<file path="src/rtl/mem_arbiter.sv">
// Shares the byte-wide RAM/IO port between fetch, loads, committed stores and IO reads.
// Grants by fixed priority, then steps through 1/2/4 byte accesses into a little-endian word.
module mem_arbiter #(
   parameter int         ADDR_W = 32,
   parameter int         DATA_W = 32,
   parameter logic [1:0] IO_HI  = 2'b11
) (
   input  logic              clk,
   input  logic              rst,
   input  logic              rdy,
   input  logic              clear,
   input  logic              if_req,
   input  logic [ADDR_W-1:0] if_addr,
   output logic              if_done,
   output logic [DATA_W-1:0] if_inst,
   input  logic              lsb_req,
   input  logic [ADDR_W-1:0] lsb_addr,
   input  logic [2:0]        lsb_size,
   output logic              lsb_done,
   output logic [DATA_W-1:0] lsb_data,
   input  logic              st_req,
   input  logic [ADDR_W-1:0] st_addr,
   input  logic [5:0]        st_size,
   input  logic [DATA_W-1:0] st_data,
   output logic              st_done,
   input  logic              io_req,
   input  logic [ADDR_W-1:0] io_addr,
   output logic              io_done,
   output logic [DATA_W-1:0] io_data,
   input  logic [7:0]        mem_din,
   output logic [7:0]        mem_dout,
   output logic [ADDR_W-1:0] mem_a,
   output logic              mem_wr,
   input  logic              io_buffer_full
);
   typedef enum logic [1:0] {IDLE, READ, WRITE, ACK} state_t;
   typedef enum logic [1:0] {OWN_IF, OWN_LSB, OWN_IO, OWN_ST} owner_t;
   localparam int LANES = DATA_W / 8;

   state_t            state_reg, state_next;
   owner_t            owner_reg, owner_next;
   logic [ADDR_W-1:0] base_reg, base_next;
   logic [2:0]        size_reg, size_next;
   logic [2:0]        step_reg, step_next;
   logic [DATA_W-1:0] wdata_reg, wdata_next;
   logic [DATA_W-1:0] buf_reg, buf_next, buf_cap;
   logic [ADDR_W-1:0] mem_a_reg, mem_a_next;
   logic [7:0]        mem_dout_reg, mem_dout_next;
   logic              mem_wr_reg, mem_wr_next;
   logic              if_done_reg, if_done_next;
   logic              lsb_done_reg, lsb_done_next;
   logic              st_done_reg, st_done_next;
   logic              io_done_reg, io_done_next;
   logic [DATA_W-1:0] if_inst_reg, if_inst_next;
   logic [DATA_W-1:0] lsb_data_reg, lsb_data_next;
   logic [DATA_W-1:0] io_data_reg, io_data_next;

   function automatic logic [2:0] norm_size(input logic [5:0] sz);
      case (sz)
         6'd1:    return 3'd1;
         6'd2:    return 3'd2;
         default: return 3'd4;
      endcase
   endfunction

   // clear suppresses every read grant on its edge; stores are committed and still win
   logic gnt_st, gnt_io, gnt_lsb, gnt_if;
   assign gnt_st  = st_req;
   assign gnt_io  = !clear && !st_req && io_req;
   assign gnt_lsb = !clear && !st_req && !io_req && lsb_req;
   assign gnt_if  = !clear && !st_req && !io_req && !lsb_req && if_req;

   // step_reg counts edges since grant in READ and bytes written in WRITE
   logic [2:0]        rd_step;
   logic              rd_issue, rd_cap, seq_end, wr_stall;
   logic [1:0]        cap_idx;
   logic [ADDR_W-1:0] wr_addr;
   assign rd_step  = step_reg + 3'd1;
   assign rd_issue = rd_step < size_reg;
   assign rd_cap   = rd_step >= 3'd2;
   assign cap_idx  = 2'(rd_step - 3'd2);
   assign seq_end  = step_reg == size_reg;
   assign wr_addr  = base_reg + ADDR_W'(step_reg[1:0]);
   assign wr_stall = (wr_addr[17:16] == IO_HI) && io_buffer_full;

   genvar gi;
   generate
      for (gi = 0; gi < LANES; gi++) begin : g_lane
         assign buf_cap[gi*8 +: 8] = (rd_cap && cap_idx == 2'(gi)) ? mem_din : buf_reg[gi*8 +: 8];
      end
   endgenerate

   always_ff @(posedge clk) begin
      if (!rst) begin
         state_reg    <= IDLE;
         owner_reg    <= OWN_IF;
         base_reg     <= '0;
         size_reg     <= 3'd0;
         step_reg     <= 3'd0;
         wdata_reg    <= '0;
         buf_reg      <= '0;
         mem_a_reg    <= '0;
         mem_dout_reg <= 8'd0;
         mem_wr_reg   <= 1'b0;
         if_done_reg  <= 1'b0;
         lsb_done_reg <= 1'b0;
         st_done_reg  <= 1'b0;
         io_done_reg  <= 1'b0;
         if_inst_reg  <= '0;
         lsb_data_reg <= '0;
         io_data_reg  <= '0;
      end else if (rdy) begin
         state_reg    <= state_next;
         owner_reg    <= owner_next;
         base_reg     <= base_next;
         size_reg     <= size_next;
         step_reg     <= step_next;
         wdata_reg    <= wdata_next;
         buf_reg      <= buf_next;
         mem_a_reg    <= mem_a_next;
         mem_dout_reg <= mem_dout_next;
         mem_wr_reg   <= mem_wr_next;
         if_done_reg  <= if_done_next;
         lsb_done_reg <= lsb_done_next;
         st_done_reg  <= st_done_next;
         io_done_reg  <= io_done_next;
         if_inst_reg  <= if_inst_next;
         lsb_data_reg <= lsb_data_next;
         io_data_reg  <= io_data_next;
      end
   end

   always_comb begin
      state_next = state_reg;
      case (state_reg)
         IDLE: begin
            if (gnt_st)
               state_next = WRITE;
            else if (gnt_io || gnt_lsb || gnt_if)
               state_next = READ;
         end
         READ: begin
            if (clear)
               state_next = IDLE;
            else if (seq_end)
               state_next = ACK;
         end
         WRITE: if (seq_end) state_next = ACK;
         ACK:     state_next = IDLE;
         default: state_next = IDLE;
      endcase
   end

   always_comb begin
      owner_next    = owner_reg;
      base_next     = base_reg;
      size_next     = size_reg;
      step_next     = step_reg;
      wdata_next    = wdata_reg;
      buf_next      = buf_reg;
      mem_a_next    = mem_a_reg;
      mem_dout_next = mem_dout_reg;
      mem_wr_next   = 1'b0;
      if_done_next  = 1'b0;
      lsb_done_next = 1'b0;
      st_done_next  = 1'b0;
      io_done_next  = 1'b0;
      if_inst_next  = if_inst_reg;
      lsb_data_next = lsb_data_reg;
      io_data_next  = io_data_reg;
      case (state_reg)
         IDLE: begin
            step_next = 3'd0;
            buf_next  = '0;
            if (gnt_st) begin
               owner_next = OWN_ST;
               base_next  = st_addr;
               size_next  = norm_size(st_size);
               wdata_next = st_data;
            end else if (gnt_io) begin
               owner_next = OWN_IO;
               base_next  = io_addr;
               size_next  = 3'd4;
               mem_a_next = io_addr;
            end else if (gnt_lsb) begin
               owner_next = OWN_LSB;
               base_next  = lsb_addr;
               size_next  = norm_size({3'b000, lsb_size});
               mem_a_next = lsb_addr;
            end else if (gnt_if) begin
               owner_next = OWN_IF;
               base_next  = if_addr;
               size_next  = 3'd4;
               mem_a_next = if_addr;
            end
         end
         READ: begin
            if (!clear) begin
               step_next = rd_step;
               buf_next  = buf_cap;
               if (rd_issue)
                  mem_a_next = base_reg + ADDR_W'(rd_step[1:0]);
               if (seq_end) begin
                  case (owner_reg)
                     OWN_IF:  begin if_done_next  = 1'b1; if_inst_next  = buf_cap; end
                     OWN_LSB: begin lsb_done_next = 1'b1; lsb_data_next = buf_cap; end
                     OWN_IO:  begin io_done_next  = 1'b1; io_data_next  = buf_cap; end
                     default: ;
                  endcase
               end
            end
         end
         WRITE: begin
            if (seq_end) begin
               st_done_next = 1'b1;
            end else if (!wr_stall) begin
               mem_a_next    = wr_addr;
               mem_dout_next = wdata_reg[{step_reg[1:0], 3'b000} +: 8];
               mem_wr_next   = 1'b1;
               step_next     = step_reg + 3'd1;
            end
         end
         default: ;
      endcase
   end

   assign if_done  = if_done_reg;
   assign if_inst  = if_inst_reg;
   assign lsb_done = lsb_done_reg;
   assign lsb_data = lsb_data_reg;
   assign st_done  = st_done_reg;
   assign io_done  = io_done_reg;
   assign io_data  = io_data_reg;
   assign mem_a    = mem_a_reg;
   assign mem_dout = mem_dout_reg;
   assign mem_wr   = mem_wr_reg;
endmodule
</file>
<file path="config.mk">
export PLATFORM = asap7
export DESIGN_NAME = mem_arbiter
export DESIGN_NICKNAME = d
export VERILOG_FILES = /design/src/rtl/mem_arbiter.sv
export SDC_FILE = /design/constraint.sdc
export NUM_CORES = 1
export LEC_CHECK = 0
export BUFFER_PORTS_ARGS = -buffer_cell BUFx2_ASAP7_75t_R
export CAP_MARGIN = 10
export CORE_UTILIZATION = 57
export CORNER = WC
export CTS_CLUSTER_DIAMETER = 5
export CTS_CLUSTER_SIZE = 12
export DETAILED_ROUTE_END_ITERATION = 6
export HOLD_SLACK_MARGIN = 2.0
export PLACE_DENSITY = 0.83
export SETUP_SLACK_MARGIN = 15.0
export SLEW_MARGIN = 20
export SYNTH_ARGS = -nofsm -noshare
export SYNTH_HDL_FRONTEND = slang
export SYNTH_SLANG_ARGS = --single-unit
</file>
<file path="constraint.sdc">
# times in ps, capacitances in fF
create_clock -name clk -period 790 [get_ports clk]
set_input_delay 39.5 -clock clk [delete_from_list [all_inputs] [get_ports clk]]
set_output_delay 39.5 -clock clk [all_outputs]
set_load 5 [all_outputs]
</file>
==> results.py, run 1 <==
metrics = {
    "timing": {
        "rsz0062_at_grt": "no",
        "skew_ps": 17.1,
        "tns_ps": 0,
        "worstMarginPinSlew_ps": 246,
        "setup_viol": 0,
        "relSlewSlack_pct": 23.1,
        "period_minus_slack_ps": 717,
        "timing.final.crit_share_pct": 90.8,
        "max_freq_mhz": 1390,
        "report.final.hold_viol_count": 0,
        "fin_ws_ps": 73.1,
        "slew_viol_final": 0,
    },
    "route": {
        "drc": 0,
        "wl_m2_um": 2010,
        "wl_m4_um": 1020,
        "wl_per_cell_um": 2.53,
        "vias": 18700,
        "via_per_inst": 7.97,
        "ant_nets": 0,
        "dr.pass1.iters": 4,
        "wirelength_um": 5920,
        "drtIter0Drc": 489,
        "wl_m3_um": 2720,
    },
    "power": {
        "power_density_nw_per_um2": 3010,
        "p_sw_share_pct": 28.8,
        "pwr-share-comb_pct": 23.1,
        "switchingPower_uw": 218,
        "p_leak_nw": 3380,
        "seqPwrFrac_pct": 43.1,
        "internal_power_uw": 537,
        "clkPwrFrac_pct": 33.9,
        "irDropWorstVdd_mv": 1.28,
        "total_power_uw": 759,
    },
    "yosys": {
        "yosys_warnings": 1,
        "yosys.cell_types.count": 37,
        "seq_area_frac_synth_pct": 32.8,
        "ys_ff_latch": 247,
        "synth_nets": 2065,
        "syn_inst": 1878,
        "syn_avg_cell_area_um2": 0.117,
        "syn-cell-area_um2": 220,
        "synth_ff_type": "DFFHQNx1",
        "async_reset_ff_share_pct": 0,
    },
    "layout": {
        "nFillCells": 1799,
        "drive_above_1_share_pct": 48.8,
        "diodes": 0,
        "final_util_pct": 66.2,
        "final_area_um2": 252,
        "nets": 2362,
        "syn2layout_area_growth_pct": 14.8,
    },
    "placement": {
        "hpwl_um": 4000,
        "place.gp.congestion": 0.605,
        "port_buffers": 326,
        "place_area_um2": 225,
        "post-place-ws_ps": 112,
    },
    "run": {
        "maxCapViolCount": 0,
    },
    "floorplanning": {
        "die_h_um": 21.6,
        "core-area_um2": 381,
        "pin_count": 327,
        "dieWidth_um": 21.6,
        "die-area_um2": 468,
        "num_rows": 72,
        "start_util_pct": 57.7,
    },
    "clocking": {
        "insertion_delay_ps": 160,
        "clock_path_buffers": 3,
        "cts_buffers": 31,
        "clkSlewWorstSetupHoldPaths_ps": 26,
        "cts_tree": "done",
        "cts.sinks": 247,
        "ctsResizeCount": 0,
        "h-tree-depth": 1,
        "clockRootBuffer": "BUFx4",
    },
    "setup_path": {
        "end_kind": "register",
        "crit_type": "register to register",
        "arrival_ps": 836,
        "startpoint": "base_reg[0]",
        "cp-start-kind": "register",
        "cp.required_ps": 909,
        "cp_max_fo": 30,
        "rr_startpoint": "base_reg[0]",
        "r2r_slack_ps": 73,
    },
    "worst_hold_path": {
        "worstHoldStart": "st_addr[3]",
        "worst_hold_path_type": "input port to register",
    },
    "global_routing": {
        "grt_pass1_vias": 16700,
        "gr-total-overflow": 0,
        "grt_first_pass_wirelength_um": 8910,
        "grt_max_degree": 113,
        "globalRouteTotalUtil_pct": 14.8,
    },
    "run_status": {
        "status": "finished, final reports clean",
    },
}
## what timing repair did
| action | CTS | global route |
|---|---|---|
| hold buffers | 239 | 9 |
| setup buffers | 0 | 0 |
| hold endpoints to repair | 118 | 9 |
## layout by cell type (no fill, tap or decap), drive strengths merged, types with 23 or more instances in the layout
master / count
INV: 226
AO32: 52
OA21: 23
OA211: 218
DFFHQN: 247
OAI21: 32
OR4: 49
NOR2: 23
OR3: 32
AND3: 66
BUF: 662
AND2: 88
AO21: 199
AO221: 27
OR2: 28
NAND2: 128
## layer usage
metal  share of wire [%]  global-route usage, %
M6                     0                      0
M3                    46                   28.6
M7                     0                      0
M2                    34                   34.9
M4                    17                   5.84
M5                   2.8                   2.79
## cells in the mapped netlist (3+ instances only)
library cell,count,area (um^2)
AND3x1,66,5.77
XNOR2x2,10,1.60
INVx1,218,9.54
OR3x1,32,2.80
AO31x2,8,1.87
OAI21x1,32,3.73
AO221x1,27,3.94
OR5x1,7,0.816
NOR3x1,6,0.962
OA21x2,23,2.35
NOR2x1,23,2.01
AND2x2,88,7.70
BUFx2,318,23.2
NAND2x1,127,11.1
XOR2x2,12,1.92
DFFHQNx1,247,72.0
BUFx3,30,2.62
AO21x1,199,17.4
BUFx4f,3,0.350
OAI22x1,5,0.729
AOI21x1,6,0.700
AND4x1,3,0.306
OA211x2,218,25.4
OR2x2,28,2.45
AOI221x1,13,2.65
AOI211x1,11,1.92
AO32x1,52,6.07
OR4x1,49,5.00
OA31x2,5,1.09
AO22x1,5,0.656
## power groups by stage
stage / combinational [mW] / sequential [mW] / clock (mW)
6_report: 0.175 / 0.327 / 0.257
5_1_grt: 0.182 / 0.327 / 0.267
4_1_cts: 0.170 / 0.326 / 0.257
3_5_place_dp: 0.152 / 0.336 / 0
3_3_place_gp: 0.150 / 0.336 / 0
2_1_floorplan: 0.137 / 0.331 / 0
## critical path: stages, from the launching register on
cell	delay, ps
DFFHQNx1	112
NOR2x1	41
FAx1	81
OR3x1	55
OR4x1	68
AND3x1	62
AOI221x1	61
BUFx3	82
OA211x2	81
AOI221x1	23
## layout make-up
cell class	count	area (um^2)	share of cell area, %
multi-input combinational	1061	112	44.4
sequential	247	72.1	28.5
timing repair buffer	616	45.7	18.1
inverter	218	9.58	3.79
clock buffer	46	7.10	2.81
tap	144	4.20	1.66
clock inverter	11	1.79	0.710
## logic make-up after synthesis
| group | share of synthesized area [%] |
|---|---|
| and+or+nand+nor | 17.8 |
| DFF | 32.8 |
| AOI/OAI and AO/OA | 31.4 |
| buffers and inverters | 16.3 |
| xor gates and xnor gates | 1.60 |
| adders and majority gates | 0.0928 |
## final timing paths
kind,to,depth (start not counted)
setup reg to reg,mem_a[25],9
setup / recovery,mem_a[25],9
hold / removal,base_reg[3],5
hold reg to reg,mem_a[12],1
## through the flow
step,hold slack (ps),std cells
floorplan,79.5,1878
global placement,90.7,2032
detailed placement,90.9,2034
CTS,2.00,2330
global route,2.09,2343
finish,6.42,2343
No activity file was read; power rests on OpenSTA's default activity.
==> inputs of run 2 (changes only) <==
- CORE_UTILIZATION: 57 -> 55
- PLACE_DENSITY: 0.83 -> 0.8
- clock period: 790 -> 710 ps (I/O delays scaled with it)
==> run 2 against run 1 <==
Worst hold slack improved by 6.9 ps; critical path depth unchanged; sequential cell count unchanged; critical endpoint is now lsb_data[3]; largest cell class unchanged.
==> results.py, run 2 (same netlist as run 1, synthesis figures left out) <==
metrics = {
    "floorplanning": {
        "pin_count": 327,
        "core-area_um2": 393,
        "num_rows": 73,
        "dieWidth_um": 22.0,
        "die-area_um2": 484,
        "die_h_um": 22.0,
        "start_util_pct": 56.0,
    },
    "setup_path": {
        "cp-start-kind": "register",
        "cp_max_fo": 30,
        "r2r_slack_ps": 54,
        "cp.required_ps": 854,
        "crit_type": "register to register",
        "arrival_ps": 800,
        "end_kind": "register",
    },
    "timing": {
        "tns_ps": 0,
        "max_freq_mhz": 1520,
        "setup_viol": 0,
        "slew_viol_final": 0,
        "worstMarginPinSlew_ps": 216,
        "skew_ps": 13.0,
        "timing.final.crit_share_pct": 92.4,
        "relSlewSlack_pct": 32.5,
        "rsz0062_at_grt": "no",
        "report.final.hold_viol_count": 0,
        "period_minus_slack_ps": 656,
        "fin_ws_ps": 53.9,
    },
    "layout": {
        "diodes": 0,
        "final_common_cell": "BUFx2",
        "final_cell_mix": "BUFx2 (655), DFFHQNx1 (244), OA211x2 (218)",
        "final_util_pct": 65.3,
        "nFillCells": 1832,
        "layout.cells.non_filler": 2397,
        "nets": 2417,
        "syn2layout_area_growth_pct": 16.7,
        "drive_above_1_share_pct": 50.1,
    },
    "clocking": {
        "clock_path_buffers": 3,
        "h-tree-depth": 1,
        "cts_tree": "done",
        "cts.sinks": 247,
        "clockRootBuffer": "BUFx4",
        "postCtsSetupRepairBufs": 0,
        "insertion_delay_ps": 159,
        "clkSlewWorstSetupHoldPaths_ps": 25,
        "cts_buffers": 31,
    },
    "power": {
        "irDropWorstVdd_mv": 1.34,
        "power_density_nw_per_um2": 3300,
        "p_leak_nw": 3460,
    },
    "run_status": {
        "status": "finished, final reports clean",
    },
    "global_routing": {
        "grt_first_pass_wirelength_um": 9000,
        "grt_max_degree": 136,
        "gr-total-overflow": 0,
        "globalRouteTotalUtil_pct": 14.3,
        "grt_pass1_vias": 16800,
    },
    "route": {
        "via_per_inst": 7.94,
        "drtIter0Drc": 653,
        "drc": 0,
        "wl_per_cell_um": 2.50,
        "vias": 19000,
        "ant_nets": 0,
        "wirelength_um": 6000,
        "dr.pass1.iters": 4,
    },
    "placement": {
        "dpl.cell_count": 2047,
        "post-place-ws_ps": 38.3,
        "port_buffers": 326,
        "hpwl_um": 4010,
        "place.gp.congestion": 0.611,
    },
    "run": {
        "maxCapViolCount": 0,
    },
    "worst_hold_path": {
        "worst_hold_path_type": "input port to register",
    },
}
[run 2: path summary, 6_finish.rpt]
path | from | end | cells past startpoint
max | step_reg[0] | lsb_data[3] | 9
max reg2reg | step_reg[0] | lsb_data[3] | 9
min | if_addr[28] | mem_a[28] | 4
min reg2reg | mem_a[12] | mem_a[12] | 1
[run 2: power by group]
group,leakage [nW],internal [mW],switching [mW]
combinational,2670,0.0968,0.100
sequential,643,0.349,0.0151
clock,152,0.156,0.127
[run 2: worst max-delay path, cell delays in order (launching register included)]
cell	delay, ps
DFFHQNx2	111
BUFx2	97
XNOR2x2	75
OA211x2	75
AND3x1	46
BUFx3	48
BUFx12f	41
BUFx12f	39
AO21x1	37
OA211x2	54
[run 2: final cells by class]
type                    instances  area [um^2]  area share, %
multi-input cells            1061          112           43.7
well taps                     146         4.26           1.66
clock inverters                12         1.40          0.545
repair buffers                671         50.3           19.6
inverters                     218         9.58           3.73
flip-flops and latches        247         72.1           28.1
clock buffers                  42         6.98           2.72
[run 2: per-layer routing]
metal  GRT usage, %  wire, um
M6                0         1
M3             27.4      2730
M7                0         0
M2             34.3      2080
M5             2.98       188
M4             5.31      1000
[run 2: what timing repair did]
item,CTS,global route
hold buffers,287,5
endpoints found under the setup margin,0,4
resized for setup,0,1
hold endpoints to repair,148,54
[run 2: stage by stage]
| step | total power, mW | hold WS (ps) | instance area, um^2 |
|---|---|---|---|
| after global placement | 0.542 | 90.9 | 225 |
| after floorplan | 0.521 | 75.5 | 220 |
| after CTS | 0.841 | 2.10 | 255 |
| after detailed placement | 0.544 | 89.3 | 226 |
| after global routing | 0.867 | 4.69 | 257 |
| final | 0.847 | 13.4 | 257 |
==> inputs of run 3 (changes only) <==
- PLACE_DENSITY: 0.8 -> 0.78
- clock period: 710 -> 810 ps (I/O delays scaled with it)
==> run 3 against run 2 <==
Wire length shrank 4.0%; non-clock buffer count fell by 119; sequential power is 12% lower; cell area down 2.9%; critical path depth shrank 1; largest power group unchanged; power decreased by 12%.
==> results.py, run 3 (same netlist as run 1, synthesis figures left out) <==
metrics = {
    "run_status": {
        "status": "finished, final reports clean",
    },
    "power": {
        "seqPwrFrac_pct": 42.8,
        "power_density_nw_per_um2": 3010,
        "switchingPower_uw": 215,
        "p_leak_nw": 3330,
        "clkPwrFrac_pct": 35.3,
        "pwr-share-comb_pct": 21.8,
        "p_sw_share_pct": 28.7,
        "internal_power_uw": 530,
        "irDropWorstVdd_mv": 1.30,
    },
    "clocking": {
        "cts_buffers": 34,
        "cts_tree": "done",
        "insertion_delay_ps": 145,
        "clock_path_buffers": 3,
        "clkSlewWorstSetupHoldPaths_ps": 24,
        "cts.sinks": 247,
        "postCtsSetupRepairBufs": 0,
        "h-tree-depth": 2,
        "clockRootBuffer": "BUFx4",
    },
    "layout": {
        "final_util_pct": 63.4,
        "final_cell_mix": "BUFx2 (540), DFFHQNx1 (244), OA211x2 (218)",
        "diodes": 0,
        "final_area_um2": 249,
        "drive_above_1_share_pct": 47.3,
        "layout.cells.non_filler": 2281,
        "nets": 2301,
        "syn2layout_area_growth_pct": 13.3,
        "final_common_cell": "BUFx2",
    },
    "placement": {
        "dpl.cell_count": 2032,
        "place_area_um2": 225,
        "hpwl_um": 4030,
        "place.gp.congestion": 0.605,
        "port_buffers": 326,
    },
    "route": {
        "via_per_inst": 7.98,
        "wirelength_um": 5760,
        "ant_nets": 0,
        "dr.pass1.iters": 4,
        "vias": 18200,
        "wl_m2_um": 2010,
        "wl_m3_um": 2580,
        "wl_per_cell_um": 2.53,
        "wl_m4_um": 991,
        "drc": 0,
        "drtIter0Drc": 532,
    },
    "floorplanning": {
        "pin_count": 327,
        "core-area_um2": 393,
        "die-area_um2": 484,
        "die_h_um": 22.0,
        "start_util_pct": 56.0,
        "dieWidth_um": 22.0,
        "num_rows": 73,
    },
    "setup_path": {
        "r2r_slack_ps": 98,
        "rr_worst_depth": 8,
        "cp_slowest_cell": "NAND2x2",
        "crit_type": "register to register",
        "end_kind": "register",
        "cpLargestDelayFamily": "simple AND/OR/NAND/NOR gates",
        "cp_max_fo": 24,
        "cp.buffers_inverters": 0,
        "cp.required_ps": 924,
        "arrival_ps": 826,
        "cp_slowest_stage_delay_ps": 118,
        "cp-start-kind": "register",
        "cp_cell_sequence": "NOR2x1, FAx1, OR3x1, OR4x1, AND3x1, AOI221x1, NAND2x2, OA211x2",
        "rr_startpoint": "base_reg[0]",
        "r2r-end": "mem_a[11]",
    },
    "global_routing": {
        "grt_first_pass_wirelength_um": 8640,
        "gr-total-overflow": 0,
        "globalRouteTotalUtil_pct": 13.8,
        "grt_max_degree": 139,
        "grt_pass1_vias": 16200,
    },
    "timing": {
        "tns_ps": 0,
        "max_freq_mhz": 1410,
        "skew_ps": 14.2,
        "hold_slack_ps": 14.5,
        "timing.final.crit_share_pct": 87.9,
        "report.final.hold_viol_count": 0,
        "period_minus_slack_ps": 712,
        "rsz0062_at_grt": "no",
        "worstMarginPinSlew_ps": 251,
        "slew_viol_final": 0,
        "relSlewSlack_pct": 21.5,
        "setup_viol": 0,
    },
    "worst_hold_path": {
        "worstHoldStart": "lsb_addr[25]",
        "worst_hold_path_type": "input port to register",
        "min_path_cells": 5,
        "hold_end": "mem_a[25]",
    },
    "run": {
        "maxCapViolCount": 0,
    },
}
[run 3: changes by cell type in the layout (fill, tap and decap cells not counted), moves of 3 or more]
cell / before / now
CKINVDCx6p67: 0 / 4
BUFx12f: 3 / 0
BUFx2: 655 / 540
BUFx4f: 5 / 8
BUFx3: 9 / 1
[run 3: worst reg2reg max path: cells and delay by family, from the launching register on]
family | cells | stage delay [ps]
simple gates | 5 | 332
fa+ha+maj | 1 | 76
compound gates | 2 | 160
flops | 1 | 112
[run 3: how the worst max path moves through the flow]
stage / cells past startpoint / to / slack [ps] / from
3_5_place_dp: 8 / mem_a[19] / 122 / base_reg[0]
2_1_floorplan: 14 / mem_a[2] / 67 / step_reg[1]
5_1_grt: 8 / mem_a[10] / 79 / base_reg[0]
4_1_cts: 8 / mem_a[11] / 110 / base_reg[0]
6_report: 8 / mem_a[11] / 98 / base_reg[0]
3_3_place_gp: 8 / mem_a[18] / 134 / step_reg[1]
[run 3: per-stage QoR]
stage,total power [mW],worst slack (ps)
finish,0.749,98.3
global route,0.766,79.1
CTS,0.745,110
detailed placement,0.476,122
global placement,0.475,134
floorplan,0.456,66.7
[run 3: layout make-up]
cell class / instances / area, um^2
repair buffers: 552 / 41.3
flip-flops and latches: 247 / 72.1
clock buffers: 43 / 7.36
multi-input cells: 1061 / 112
inverters: 218 / 9.58
clock inverters: 14 / 2.51
fillers: 1956 / 144
well taps: 146 / 4.26
[run 3: repair_timing]
item	CTS	global route
endpoints found under the hold margin	108	10
gates resized for setup	0	0
hold buffers	180	6
[run 3: routing by layer]
| metal | vias to the layer above | track usage, % | share of wire, % |
|---|---|---|---|
| M7 | - | 0 | 0 |
| M6 | 0 | 0 | 0 |
| M5 | 2 | 3.07 | 3.1 |
| M4 | 231 | 6.94 | 17 |
| M3 | 1680 | 25.7 | 45 |
| M2 | 9453 | 32.2 | 35 |
| M1 | 6833 | - | - |
[run 3: power groups by stage]
stage	Clock, mW	Sequential, mW	Combinational [mW]
after floorplan	0	0.323	0.133
after global placement	0	0.330	0.145
after detailed placement	0	0.330	0.146
after CTS	0.265	0.320	0.160
after global routing	0.275	0.321	0.170
final	0.265	0.321	0.163
